===== src/rtl/uart_tx_fifo.sv =====
// Byte FIFO feeding a UART transmitter: pops one byte at a time, strobes Tx_WR and paces on Tx_BUSY,
// re-issuing the strobe when the transmitter never acknowledges. Optional overflow counter: UART_TX_FIFO_DROP_CNT_EN.
module uart_tx_fifo #(
    parameter int DEPTH     = 8,
    parameter int ADDR_W    = 3,
    parameter int BUSY_WAIT = 4
) (
    input  logic              i_clk,
    input  logic              i_reset,
    input  logic [7:0]        i_wr_data,
    input  logic              i_wr_en,
    input  logic              i_flush,
    input  logic              i_enable,
    output logic              o_full,
    output logic              o_empty,
    output logic [ADDR_W:0]   o_count,
    output logic [7:0]        o_tx_data,
    output logic              o_tx_wr,
    input  logic              i_tx_busy
`ifdef UART_TX_FIFO_DROP_CNT_EN
    ,
    output logic [7:0]        o_drop_cnt
`endif
);

    localparam int TMR_W = $clog2(BUSY_WAIT) + 1;

    typedef enum logic [1:0] {
        IDLE      = 2'd0,
        LAUNCH    = 2'd1,
        WAIT_BUSY = 2'd2,
        WAIT_DONE = 2'd3
    } state_t;

    state_t              r_state;
    state_t              w_state_nxt;
    logic [7:0]          r_mem [DEPTH];
    logic [ADDR_W-1:0]   r_wr_ptr;
    logic [ADDR_W-1:0]   r_rd_ptr;
    logic [ADDR_W:0]     r_count;
    logic [ADDR_W:0]     w_count_nxt;
    logic                r_full;
    logic                r_empty;
    logic [7:0]          r_tx_data;
    logic [7:0]          w_tx_data_nxt;
    logic                r_tx_wr;
    logic                w_tx_wr_nxt;
    logic [TMR_W-1:0]    r_timer;
    logic [TMR_W-1:0]    w_timer_nxt;
    logic                w_push;
    logic                w_pop;

    // A full FIFO drops the byte even when a pop frees a slot on the same edge; flush masks pushes.
    assign w_push = i_wr_en && !r_full && !i_flush;

    // Next occupancy: flush wins, otherwise push and pop net out.
    always_comb begin
        w_count_nxt = r_count;
        if (i_flush) begin
            w_count_nxt = '0;
        end else if (w_push && !w_pop) begin
            w_count_nxt = r_count + (ADDR_W+1)'(1);
        end else if (!w_push && w_pop) begin
            w_count_nxt = r_count - (ADDR_W+1)'(1);
        end else begin
            w_count_nxt = r_count;
        end
    end

    // Storage array; contents need no reset because occupancy gates every read.
    always_ff @(posedge i_clk) begin
        if (w_push) begin
            r_mem[r_wr_ptr] <= i_wr_data;
        end
    end

    // Pointers, occupancy and registered status flags.
    always_ff @(posedge i_clk) begin
        if (i_reset) begin
            r_wr_ptr <= '0;
            r_rd_ptr <= '0;
            r_count  <= '0;
            r_full   <= 1'b0;
            r_empty  <= 1'b1;
        end else begin
            if (w_push) begin
                r_wr_ptr <= r_wr_ptr + ADDR_W'(1);
            end
            if (i_flush) begin
                r_rd_ptr <= r_wr_ptr;
            end else if (w_pop) begin
                r_rd_ptr <= r_rd_ptr + ADDR_W'(1);
            end
            r_count <= w_count_nxt;
            r_full  <= (w_count_nxt == (ADDR_W+1)'(DEPTH));
            r_empty <= (w_count_nxt == (ADDR_W+1)'(0));
        end
    end

    // Dispatcher next-state and strobe/data/timer next values.
    always_comb begin
        w_state_nxt   = r_state;
        w_tx_wr_nxt   = 1'b0;
        w_tx_data_nxt = r_tx_data;
        w_timer_nxt   = r_timer;
        w_pop         = 1'b0;
        case (r_state)
            IDLE: begin
                if (i_enable && !r_empty) begin
                    w_pop         = 1'b1;
                    w_tx_data_nxt = r_mem[r_rd_ptr];
                    w_tx_wr_nxt   = 1'b1;
                    w_state_nxt   = LAUNCH;
                end else begin
                    w_state_nxt   = IDLE;
                end
            end
            LAUNCH: begin
                w_timer_nxt = '0;
                w_state_nxt = WAIT_BUSY;
            end
            WAIT_BUSY: begin
                if (i_tx_busy) begin
                    w_state_nxt = WAIT_DONE;
                end else if (r_timer == TMR_W'(BUSY_WAIT - 1)) begin
                    // Transmitter missed the strobe: re-issue the same byte.
                    w_tx_wr_nxt = 1'b1;
                    w_state_nxt = LAUNCH;
                end else begin
                    w_timer_nxt = r_timer + TMR_W'(1);
                end
            end
            WAIT_DONE: begin
                if (!i_tx_busy) begin
                    w_state_nxt = IDLE;
                end else begin
                    w_state_nxt = WAIT_DONE;
                end
            end
            default: begin
                w_state_nxt = IDLE;
            end
        endcase
    end

    // Dispatcher state and registered transmitter interface.
    always_ff @(posedge i_clk) begin
        if (i_reset) begin
            r_state   <= IDLE;
            r_tx_wr   <= 1'b0;
            r_tx_data <= 8'h00;
            r_timer   <= '0;
        end else begin
            r_state   <= w_state_nxt;
            r_tx_wr   <= w_tx_wr_nxt;
            r_tx_data <= w_tx_data_nxt;
            r_timer   <= w_timer_nxt;
        end
    end

`ifdef UART_TX_FIFO_DROP_CNT_EN
    logic [7:0] r_drop_cnt;

    // Saturating count of pushes rejected because the FIFO was full.
    always_ff @(posedge i_clk) begin
        if (i_reset) begin
            r_drop_cnt <= 8'h00;
        end else if (i_wr_en && r_full && !i_flush && (r_drop_cnt != 8'hFF)) begin
            r_drop_cnt <= r_drop_cnt + 8'h01;
        end
    end

    assign o_drop_cnt = r_drop_cnt;
`endif

    assign o_full    = r_full;
    assign o_empty   = r_empty;
    assign o_count   = r_count;
    assign o_tx_data = r_tx_data;
    assign o_tx_wr   = r_tx_wr;

endmodule


===== config.mk =====
export PLATFORM = ihp-sg13g2
export DESIGN_NAME = uart_tx_fifo
export DESIGN_NICKNAME = d
export VERILOG_FILES = /design/src/rtl/uart_tx_fifo.sv
export SDC_FILE = /design/constraint.sdc
export NUM_CORES = 1
export LEC_CHECK = 0
export BUFFER_PORTS_ARGS = -buffer_cell sg13g2_buf_2
export CORE_MARGIN = 25
export CORE_UTILIZATION = 45
export CTS_BUF_LIST = sg13g2_buf_2
export CTS_CLUSTER_DIAMETER = 40
export DETAILED_ROUTE_END_ITERATION = 7
export PLACE_DENSITY = 0.67
export SETUP_SLACK_MARGIN = 0.5
export SYNTH_ARGS = -nofsm -noshare
export SYNTH_HDL_FRONTEND = slang
export SYNTH_SLANG_ARGS = --single-unit

===== constraint.sdc =====
create_clock -name i_clk -period 1.1 [get_ports i_clk]
set_input_delay 0.11 -clock i_clk [delete_from_list [all_inputs] [get_ports i_clk]]
set_output_delay 0.11 -clock i_clk [all_outputs]
set_load 0.03 [all_outputs]

# Word level (Yosys, flattened, before mapping)
# Memories as Yosys holds them, arrays and structs flattened. A register that Yosys moved wholly into a read port is not among the register bits.
# Index checks and enable logic that the tools add are counted.
# op_classes
add_sub_neg	5
mux	20
n_eq_ne	8
reduce_logical	16
# op_table
cell	n
3-bit two-way mux	4
4-bit two-way mux	3
3-bit by 1-bit adder with 3-bit output (second input constant)	3
2-bit case mux with 4 select lines	1
1-bit two-way mux	7
2-bit two-way mux	3
3-bit case mux with 2 select lines	1
1-bit logical AND	5
1-bit zero test	5
4-bit by 1-bit adder with 4-bit output (second input constant)	1
2-bit == test (second input constant)	2
4-bit == test (second input constant)	1
4-bit zero test	1
2-bit inequality test (second input constant)	2
2-bit nonzero test	2
4-bit by 1-bit subtractor with 4-bit output (second input constant)	1
3-bit by 2-bit == test with 1-bit output (second input constant)	1
3-bit inequality test (second input constant)	1
3-bit AND reduction	1
2-bit by 1-bit == test with 1-bit output (second input constant)	1
2-bit zero test	1
1-bit case mux with 2 select lines	1
2-bit AND reduction	1
# totals
output_inout_bits	15
inputBits	14
register_bits	18
n_memories	1
ramBits	64
# memory_table
name	words	width	read_ports	rd_ports_with_merged_regs	write_ports	line_no	rtl
r_mem	8	8	1	1	1	37	logic [7:0] r_mem [DEPTH];

# Logic depth before layout (Yosys ltp)
# Gate-level depths: netlist of the first run.
# logic_depth
depth_word	9
ltp_mapped	7
mapped_depth_nobuf	5

# Least setup slack after synthesis of the first run
# No wires, ideal clock.
# synth_timing
kind	flip-flop to flip-flop
start	register r_full (netlist: o_full)
end	memory r_mem[0][4]
synth_period_minus_slack_ns	1.100
path_slack_ns	0.000
arrival_time_ns	0.978
setup_time_ns	0.122
path_stages_with_launch	6
cell_sequence	dfrbpq_1 > nor2_2 > and2_2 > nand2_2 > nor3_2 > mux2_1
# synth_between
elab_chain_cells	5
# synth_rtl
element	line_no	rtl
from (decl)	42	logic r_full;
from (signal assigned)	95	r_full <= (w_count_nxt == (ADDR_W+1)'(DEPTH));
1-bit zero test	54	assign w_push = i_wr_en && !r_full && !i_flush;
1-bit logical AND (2 in series)	54	
1-bit two-way mux	72	if (w_push) begin
1-bit two-way mux (not written as such)	73	r_mem[r_wr_ptr] <= i_wr_data;
to (decl)	37	
# No other way between the ends.

# Worst setup path after layout of the first run
# layout_timing
start	register r_full (netlist: o_full)
end	memory r_mem[1][2]
# Same word-level chain as after synthesis.

==> impl_metrics.py, run 1 <==
metrics = {
    "flow_run": {
        "maxCapViolCount": 0,
    },
    "routing": {
        "drt-total-wl_microns": 14100,
        "via_per_inst": 5.47,
        "wl_per_cell_microns": 24.6,
        "ant_nets": 0,
        "dr_total_vias": 3124,
        "dr.pass1.iters": 4,
        "drt_iter0_drc": 151,
        "drc": 0,
    },
    "power": {
        "p_int_w": 0.00559,
        "cellPowerDensity_nw_per_um2": 650,
        "ir_drop_v": 0.00600,
        "power_switching_w": 0.00110,
        "p_leak_nw": 474,
        "p_seq_share_pct": 72.0,
        "switching_share_pct": 16.5,
        "clockPowerShare_pct": 18.0,
        "combPwrFrac_pct": 10.0,
    },
    "timing": {
        "clock.fmax_mhz": 930,
        "period_needed_ps": 1080,
        "worstMarginPinSlew_ps": 197,
        "slew_viol_final": 0,
        "timing.slew.headroom_pct": 92.1,
        "fin_setup_tns_ps": 0,
        "rsz0062_at_grt": "true",
        "clock-skew-final_ps": 16.1,
        "hold_viol_final": 0,
        "drv_fanout": 1,
        "setup_violations": 0,
        "finalCritPeriodShare_pct": 97.8,
    },
    "worst_hold_path": {
        "hold_path.class": "in -> reg",
    },
    "clock_tree": {
        "htree_levels": 4,
        "numCtsBuffers": 17,
        "cts_tree": "built",
        "clock-sinks": 90,
        "ctsRootBufferMaster": "buf_2",
        "cts_max_path_buffers": 2,
        "clkTransAtPathRegs_ps": 70,
        "clock_latency_ps": 350,
    },
    "floorplanning": {
        "ios": 29,
        "taps": 0,
        "initial_core_util_pct": 46.0,
        "die_area_sq_um": 32700,
        "die_y_microns": 181,
        "fp.coreArea_sq_um": 16700,
        "rows": 34,
        "die_width_microns": 181,
    },
    "worst_setup_path": {
        "cp.required_ps": 1340,
        "crit_path_end_kind": "flop",
        "critPathLaunchType": "flop",
        "crit_path_max_fanout": 8,
        "r2r_slack_ps": 20,
        "arrival_ps": 1310,
        "worstSetupPathType": "reg -> reg",
    },
    "placed_design": {
        "gp_congestion": 0.445,
        "io_buffers": 28,
        "hpwlAfterDp_microns": 9290,
        "place_area_sq_um": 8810,
    },
    "global_route": {
        "grt-ovfl-total": 0,
        "antenna_found_initial": 0,
        "grt_usage_pct": 5.76,
        "grt_pass1_wl_microns": 21500,
        "grt_pass1_vias": 3239,
        "grt_start_max_net_pins": 17,
    },
    "yosys": {
        "synth_ff_type": "dfrbpq_1",
        "synth_mux_area_share_pct": 21.9,
        "yosysWarnings": 1,
        "ys_seq_area_share_pct": 57.4,
        "synth_comb_area_leader": "multiplexers",
        "synth_cells": 336,
        "synthSimpleGateAreaFrac_pct": 9.65,
        "synth_compound_area_share_pct": 7.13,
        "synth_seq_cells": 90,
        "syn-cell-area_sq_um": 7690,
        "synth_cell_type_count": 35,
        "avgSynthCellArea_sq_um": 22.9,
        "synth_xor_area_share_pct": 1.32,
    },
    "layout": {
        "final_cell_mix": "90 x tiehi, 72 x mux2_1, 67 x dfrbpq_1, 55 x buf_2, 52 x buf_1",
        "diodes": 0,
        "fillCellCount": 826,
        "layout_commonest_cell": "tiehi",
        "final_core_util_pct": 61.6,
        "drive_above_1_share_pct": 26.3,
        "fin_area_sq_um": 10300,
        "syn2layout_area_growth_pct": 33.9,
        "fin_nets": 572,
    },
    "status": {
        "run_status": "complete, but fails checks",
        "violations": "fanout limit",
    },
}
[flip-flops by register name, summed over array words and instances (netlist names)]
| register | flops |
|---|---|
| o_full | 1 |
| r_timer | 3 |
| o_empty | 1 |
| o_tx_wr | 1 |
| o_count | 4 |
| r_rd_ptr | 3 |
| r_state | 2 |
| r_wr_ptr | 3 |
| r_mem | 64 |
| o_tx_data | 8 |
[timing repair]
action,in CTS,in global routing
pin swaps,16,21
resized for setup,71,39
endpoints found under the setup margin,105,105
setup buffers,43,16
hold buffers,7,3
hold endpoints to repair,32,22
[cells in the mapped netlist, types with 2 or more instances]
library cell	n	area share (%)
and4_1	2	0.38
nor2_2	4	0.57
nor2_1	15	1.4
nand4_1	2	0.28
nor2b_1	3	0.35
nand3_1	10	1.2
dfrbpq_1	90	57
a21oi_1	18	2.1
o21ai_1	24	2.8
a221oi_1	5	0.94
buf_2	7	0.83
xnor2_1	6	1.1
buf_1	6	0.57
mux2_1	72	17
nand3b_1	3	0.50
nand2_1	11	1.0
a22oi_1	4	0.56
mux4_1	10	5.0
or3_1	3	0.50
inv_1	6	0.42
nor3_1	6	0.71
nor3_2	2	0.42
a21o_1	4	0.66
nand2b_1	8	0.94
and2_1	4	0.47
buf_4	2	0.38
[final cells by class]
| cell class | instances | area (sq um) | area share [%] |
|---|---|---|---|
| tie | 90 | 653 | 6.35 |
| multi-input combinational | 223 | 3180 | 30.9 |
| inverter | 6 | 34.5 | 0.335 |
| sequential | 90 | 4450 | 43.2 |
| clock buffer | 26 | 236 | 2.29 |
| clock inverter | 6 | 32.7 | 0.317 |
| timing repair buffer | 130 | 1710 | 16.6 |
[metal layers]
| layer | global-route usage [%] | wire length (microns) | part of all wire, % | up-vias |
|---|---|---|---|---|
| Metal1 | - | - | - | 1668 |
| Metal5 | 0 | 0 | 0 | - |
| Metal4 | 0 | 133 | 0.95 | 0 |
| Metal2 | 15.6 | 8410 | 60 | 1428 |
| Metal3 | 8.30 | 5520 | 39 | 28 |
[worst paths after layout]
check / cells after the start / to / startpoint
hold reg to reg: 1 / r_mem[5][1]$_DFFE_PP_ / r_mem[5][1]$_DFFE_PP_
setup / recovery: 7 / r_mem[1][2]$_DFFE_PP_ / o_full$_SDFF_PP0_
hold / removal: 4 / o_tx_wr$_SDFF_PP0_ / i_tx_busy
setup reg to reg: 7 / r_mem[1][2]$_DFFE_PP_ / o_full$_SDFF_PP0_
[kinds of logic after synthesis]
logic type | count (synthesis)
flip-flops | 90
multiplexers | 82
buffers and inverters | 22
AND/OR/NAND/NOR | 79
AO/OA/AOI/OAI | 55
other | 1
XOR/XNOR | 7
[stage by stage]
| stage | hold WS, ps | cells | worst slack, ps | power [W] |
|---|---|---|---|---|
| after floorplan | 225 | 425 | 32.9 | 0.00530 |
| after global placement | 283 | 470 | 37.2 | 0.00542 |
| after detailed placement | 286 | 470 | 21.7 | 0.00544 |
| after CTS | 4.58 | 552 | 57.6 | 0.00667 |
| after global routing | 18.9 | 571 | -48.1 | 0.00692 |
| final | 60.9 | 571 | 24.6 | 0.00669 |
[power groups by stage]
stage               clock network, W  logic [W]  registers [W]
global placement                   0   0.000522        0.00490
CTS                          0.00123   0.000627        0.00481
detailed placement                 0   0.000531        0.00491
global route                 0.00136   0.000733        0.00482
floorplan                          0   0.000422        0.00488
finish                       0.00120   0.000671        0.00482
[critical path: stages (launching register included)]
cell and delay (ps):
dfrbpq_2 200, nor2_2 50, and2_2 140, buf_2 90
nand2_2 70, or3_1 180, buf_8 110, mux2_1 140
Note: power is estimated with default switching activity, not from simulation.
==> inputs of run 2 (changes only) <==
--- a/config.mk
+++ b/config.mk
@@ -5,6 +5,7 @@
 export SDC_FILE = /design/constraint.sdc
 export NUM_CORES = 1
 export LEC_CHECK = 0
+export ABC_AREA = 1
 export BUFFER_PORTS_ARGS = -buffer_cell sg13g2_buf_2
 export CORE_MARGIN = 25
 export CORE_UTILIZATION = 45
==> impl_metrics.py, run 2 <==
metrics = {
    "layout": {
        "largest_reg_flops": 64,
        "fillCellCount": 864,
        "diodes": 0,
        "drive_above_1_share_pct": 29.2,
        "final_cell_mix": "98 x o21ai_1, 90 x tiehi, 72 x nand2_1, 70 x dfrbpq_1, 63 x buf_2",
        "syn2layout_area_growth_pct": 38.7,
        "max_flop_register": "r_mem",
        "register_area_sq_um": 4450,
        "layout_commonest_cell": "o21ai_1",
        "multi_input_area_sq_um": 3140,
        "fin_nets": 728,
        "final_cells": 727,
    },
    "yosys": {
        "yosys.area.top_type": "dfrbpq_1",
        "synth_ff_type": "dfrbpq_1",
        "avgSynthCellArea_sq_um": 15.9,
        "synth_cell_type_count": 25,
        "synth_area_leaders": "dfrbpq_1 57%, o21ai_1 11%, nand2_1 8.3%",
        "synth_seq_cells": 90,
        "synth_commonest_cells": "98 x o21ai_1, 90 x dfrbpq_1, 89 x nand2_1, 40 x inv_1, 36 x a21oi_1",
        "synth.most_common_cell": "o21ai_1",
        "yosysWarnings": 1,
        "synthDominantCellAreaShare_pct": 57.0,
        "syn-cell-area_sq_um": 7740,
        "ys_seq_area_share_pct": 57.0,
        "synth_cells": 486,
    },
    "timing": {
        "timing.slew.headroom_pct": 90.3,
        "hold_viol_final": 0,
        "clock-skew-final_ps": 17.0,
        "finalCritPeriodShare_pct": 99.4,
        "period_needed_ps": 1090,
        "slew_viol_final": 0,
        "setup_violations": 0,
        "worstMarginPinSlew_ps": 244,
        "drv_fanout": 1,
        "rsz0062_at_grt": "true",
        "clock.fmax_mhz": 914,
        "fin_setup_tns_ps": 0,
    },
    "power": {
        "power_w": 0.00686,
        "p_leak_nw": 448,
        "ir_drop_v": 0.00777,
        "cellPowerDensity_nw_per_um2": 639,
    },
    "floorplanning": {
        "die_y_microns": 181,
        "ios": 29,
        "die_area_sq_um": 32800,
        "fp.coreArea_sq_um": 16800,
        "die_width_microns": 181,
        "rows": 34,
        "initial_core_util_pct": 46.1,
        "taps": 0,
    },
    "clock_tree": {
        "numCtsBuffers": 17,
        "clock_latency_ps": 350,
        "clock-sinks": 90,
        "cts_tree": "built",
        "htree_levels": 4,
        "ctsHoldBuffers": 2,
        "ctsRootBufferMaster": "buf_2",
        "cts_max_path_buffers": 2,
        "clkTransAtPathRegs_ps": 70,
    },
    "placed_design": {
        "io_buffers": 28,
        "dpl.cell_count": 638,
        "gp_congestion": 0.471,
        "hpwlAfterDp_microns": 11500,
    },
    "worst_setup_path": {
        "critPathLaunchType": "flop",
        "crit_path_end_kind": "flop",
        "worstSetupPathType": "reg -> reg",
        "cp.required_ps": 1310,
        "arrival_ps": 1310,
        "crit_path_max_fanout": 8,
    },
    "worst_hold_path": {
        "hold_path.class": "in -> reg",
    },
    "global_route": {
        "grt_pass1_wl_microns": 25400,
        "grt_usage_pct": 6.65,
        "grt_pass1_vias": 3939,
        "antenna_found_initial": 0,
        "grt_start_max_net_pins": 17,
        "grt-ovfl-total": 0,
    },
    "routing": {
        "ant_nets": 0,
        "wl_per_cell_microns": 22.3,
        "drc": 0,
        "via_per_inst": 5.46,
        "dr.pass1.iters": 4,
        "dr_total_vias": 3971,
        "drt_iter0_drc": 203,
        "drt-total-wl_microns": 16200,
    },
    "flow_run": {
        "maxCapViolCount": 0,
    },
    "status": {
        "violations": "fanout limit",
        "run_status": "complete, but fails checks",
    },
}
run 2: changes by cell type after synthesis, moves of 14 or more:
cell	delta
inv_1	+34
buf_1	+16
nand2_1	+78
o21ai_1	+74
a21oi_1	+18
mux2_1	-68
nor2_1	+14
run 2: layer usage:
layer,up-vias,GRT usage (%),wire (microns),part of all wire [%]
Metal4,0,0.0134,616,3.8
Metal1,2066,-,-,-
Metal2,1795,17.2,8940,55
Metal5,-,0,0,0
Metal3,110,10.2,6660,41
run 2: worst paths after layout:
path | from | end | slack [ps] | cells past startpoint
max | o_full$_SDFF_PP0_ | r_mem[4][7]$_DFFE_PP_ | 6 | 7
min | i_reset | o_count[3]$_SDFF_PP0_ | 1 | 4
max reg2reg | o_full$_SDFF_PP0_ | r_mem[4][7]$_DFFE_PP_ | 6 | 7
min reg2reg | r_mem[3][3]$_DFFE_PP_ | r_mem[3][3]$_DFFE_PP_ | 300 | 2
run 2: cells by family (layout without fill, tap and decap cells):
kind of cell,Yosys count,after routing,share of synthesized area (%)
buf+inv,67,219,5.84
simple gates,179,179,18.7
other cells,1,90,0.0938
flops,90,90,57.0
mux,4,4,0.938
compound gates,145,145,17.4
run 2: final cells by class:
class                   instances  share of cell area (%)
clock inverters                 6                   0.304
multi-input cells             328                    29.3
flip-flops and latches         90                    41.4
inverters                      40                    2.33
clock buffers                  26                    2.20
tie cells                      90                    6.08
repair buffers                147                    18.4
run 2: critical path, cell delays in order (launching register included):
cell and delay [ps]:
dfrbpq_2 210, nor3_2 150, buf_2 130, buf_8 80, nand3_1 100, buf_8 120, buf_16 80, o21ai_1 100
run 2: power by group:
part           switching [W]  internal [W]
combinational       0.000419      0.000372
clock               0.000756      0.000473
sequential          0.000110       0.00473
run 2: repair_timing:
action | in CTS | in global routing
hold endpoints to repair | 5 | 2
gates cloned | 0 | 0
setup buffers | 37 | 18
endpoints found under the setup margin | 105 | 105
pin swaps | 18 | 19
resized for setup | 115 | 49
run 2: stage by stage:
stage / worst slack [ps] / util, % / area, sq um / hold WS, ps
3_5_place_dp: -71.5 / 54.1 / 9080 / 279
5_1_grt: -73.0 / 64.0 / 10700 / -37.0
4_1_cts: 38.2 / 61.5 / 10300 / -20.6
6_report: 6.44 / 64.0 / 10700 / 1.16
2_1_floorplan: 59.8 / - / 8710 / 222
3_3_place_gp: -46.2 / 54.1 / 9080 / 275
==> inputs of run 3 (changes only) <==
--- a/config.mk
+++ b/config.mk
@@ -5,14 +5,13 @@
 export SDC_FILE = /design/constraint.sdc
 export NUM_CORES = 1
 export LEC_CHECK = 0
-export ABC_AREA = 1
+export ABC_AREA = 0
 export BUFFER_PORTS_ARGS = -buffer_cell sg13g2_buf_2
 export CORE_MARGIN = 25
 export CORE_UTILIZATION = 45
 export CTS_BUF_LIST = sg13g2_buf_2
 export CTS_CLUSTER_DIAMETER = 40
 export DETAILED_ROUTE_END_ITERATION = 7
-export PLACE_DENSITY = 0.67
 export SETUP_SLACK_MARGIN = 0.5
 export SYNTH_ARGS = -nofsm -noshare
 export SYNTH_HDL_FRONTEND = slang
==> constraint.sdc (replaced) <==
create_clock -name i_clk -period 1.3 [get_ports i_clk]
set_input_delay 0.13 -clock i_clk [delete_from_list [all_inputs] [get_ports i_clk]]
set_output_delay 0.13 -clock i_clk [all_outputs]
set_load 0.03 [all_outputs]
==> impl_metrics.py, run 3 (synthesis gave the netlist of run 1 again) <==
metrics = {
    "layout": {
        "fin_nets": 561,
        "final_cell_mix": "90 x tiehi, 72 x mux2_1, 67 x dfrbpq_1, 50 x buf_2, 47 x buf_1",
        "max_flop_register": "r_mem",
        "syn2layout_area_growth_pct": 33.1,
        "layout_commonest_cell": "tiehi",
        "largest_reg_flops": 64,
        "fillCellCount": 805,
        "diodes": 0,
        "drive_above_1_share_pct": 25.0,
    },
    "routing": {
        "dr_total_vias": 3106,
        "wl_per_cell_microns": 24.6,
        "via_per_inst": 5.55,
        "ant_nets": 0,
        "drt-total-wl_microns": 13800,
        "drc": 0,
        "dr.pass1.iters": 4,
        "drt_iter0_drc": 72,
    },
    "floorplanning": {
        "initial_core_util_pct": 46.0,
        "ios": 29,
        "die_area_sq_um": 32700,
        "rows": 34,
        "taps": 0,
        "die_y_microns": 181,
        "die_width_microns": 181,
        "fp.coreArea_sq_um": 16700,
    },
    "worst_setup_path": {
        "r2r_slack_ps": 210,
        "cp_slowest_stage_delay_ps": 200,
        "worstSetupStartpoint": "o_full$_SDFF_PP0_",
        "timing.rr.end": "r_mem[2][5]$_DFFE_PP_",
        "crit_path_max_fanout": 5,
        "critPathLaunchType": "flop",
        "rr_worst_depth": 7,
        "arrival_ps": 1320,
        "worstSetupPathType": "reg -> reg",
        "worstReg2RegStart": "o_full$_SDFF_PP0_",
        "worstPathCellList": "nor2_2, and2_2, nand2_2, nor3_2, buf_2, buf_8, mux2_1",
        "crit_end": "r_mem[2][5]$_DFFE_PP_",
        "crit_path_end_kind": "flop",
        "cpMaxStageDelayCell": "dfrbpq_2",
        "cp.required_ps": 1530,
    },
    "timing": {
        "fin_ws_ps": 208,
        "rsz0062_at_grt": "true",
        "worstMarginPinSlew_ps": 272,
        "fin_setup_tns_ps": 0,
        "clock.fmax_mhz": 916,
        "setup_violations": 0,
        "period_needed_ps": 1090,
        "timing.slew.headroom_pct": 89.1,
        "hold_slack_ps": 29.4,
        "finalCritPeriodShare_pct": 84.0,
        "clock-skew-final_ps": 12.5,
        "drv_fanout": 1,
        "slew_viol_final": 0,
        "hold_viol_final": 0,
    },
    "clock_tree": {
        "clock_latency_ps": 340,
        "clkTransAtPathRegs_ps": 70,
        "cts_max_path_buffers": 2,
        "htree_levels": 4,
        "numCtsBuffers": 17,
        "clock-sinks": 90,
        "cts_tree": "built",
        "ctsRootBufferMaster": "buf_2",
    },
    "placed_design": {
        "gp_congestion": 0.447,
        "io_buffers": 28,
        "hpwlAfterDp_microns": 9380,
        "post-place-ws_ps": 88.3,
    },
    "power": {
        "ir_drop_v": 0.00816,
        "cellPowerDensity_nw_per_um2": 552,
        "p_leak_nw": 484,
    },
    "status": {
        "violations": "fanout limit",
        "run_status": "complete, but fails checks",
    },
    "global_route": {
        "grt_pass1_wl_microns": 21500,
        "grt-ovfl-total": 0,
        "antenna_found_initial": 0,
        "grt_start_max_net_pins": 17,
        "grt_pass1_vias": 3235,
        "grt_usage_pct": 5.74,
    },
    "flow_run": {
        "maxCapViolCount": 0,
    },
    "worst_hold_path": {
        "hold_path.class": "in -> reg",
    },
}
[run 3: worst min-delay path by stage]
stage,from,endpoint,slack (ps),cells past startpoint
5_1_grt,i_wr_data[0],r_mem[2][0]$_DFFE_PP_,-20,2
3_3_place_gp,r_timer[2]$_SDFFE_PP0P_,r_timer[2]$_SDFFE_PP0P_,290,2
3_5_place_dp,r_timer[2]$_SDFFE_PP0P_,r_timer[2]$_SDFFE_PP0P_,290,2
2_1_floorplan,i_tx_busy,r_state[0]$_SDFFE_PP0P_,250,2
6_report,i_wr_data[0],r_mem[6][0]$_DFFE_PP_,30,2
4_1_cts,i_wr_data[3],r_mem[0][3]$_DFFE_PP_,8,2
[run 3: routing by layer]
layer,up-vias,routed length [microns],GRT usage (%)
Metal4,0,622,0
Metal3,76,5580,8.55
Metal2,1384,7590,15.1
Metal5,-,0,0
Metal1,1646,-,-
[run 3: metrics by stage]
step / cell area [sq um] / power, W / instances / utilization (%)
after floorplan: 8480 / 0.00449 / 425 / -
after global placement: 8690 / 0.00458 / 465 / 52.0
after detailed placement: 8690 / 0.00460 / 465 / 52.0
after CTS: 9820 / 0.00564 / 537 / 58.7
after global routing: 10200 / 0.00585 / 560 / 61.2
final: 10200 / 0.00565 / 560 / 61.2
[run 3: what timing repair did]
action	CTS	global route
hold endpoints to repair	5	41
setup endpoints to repair	101	105
hold buffers	2	8
gates resized for setup	90	30
setup buffers	38	15
pin swaps	24	10
[run 3: layout make-up]
cell class              instances  area, sq um  share of cell area, %
inverters                       6         36.3                  0.355
repair buffers                119         1670                   16.3
multi-input cells             223         3160                   30.9
clock inverters                 6         32.7                  0.319
tie cells                      90          653                   6.38
clock buffers                  26          236                   2.31
flip-flops and latches         90         4450                   43.5
[run 3: where the power goes]
part | internal, W | switching, W | total [W]
Sequential | 0.00399 | 0.0000849 | 0.00408
Clock | 0.000400 | 0.000605 | 0.00101
Combinational | 0.000338 | 0.000228 | 0.000566
[run 3: critical path: cells and delay by family, from the launching register on]
| kind | cells | cell delay (ps) |
|---|---|---|
| DFF | 1 | 200 |
| and+or+nand+nor | 4 | 430 |
| buffers and inverters | 2 | 200 |
| muxes | 1 | 150 |
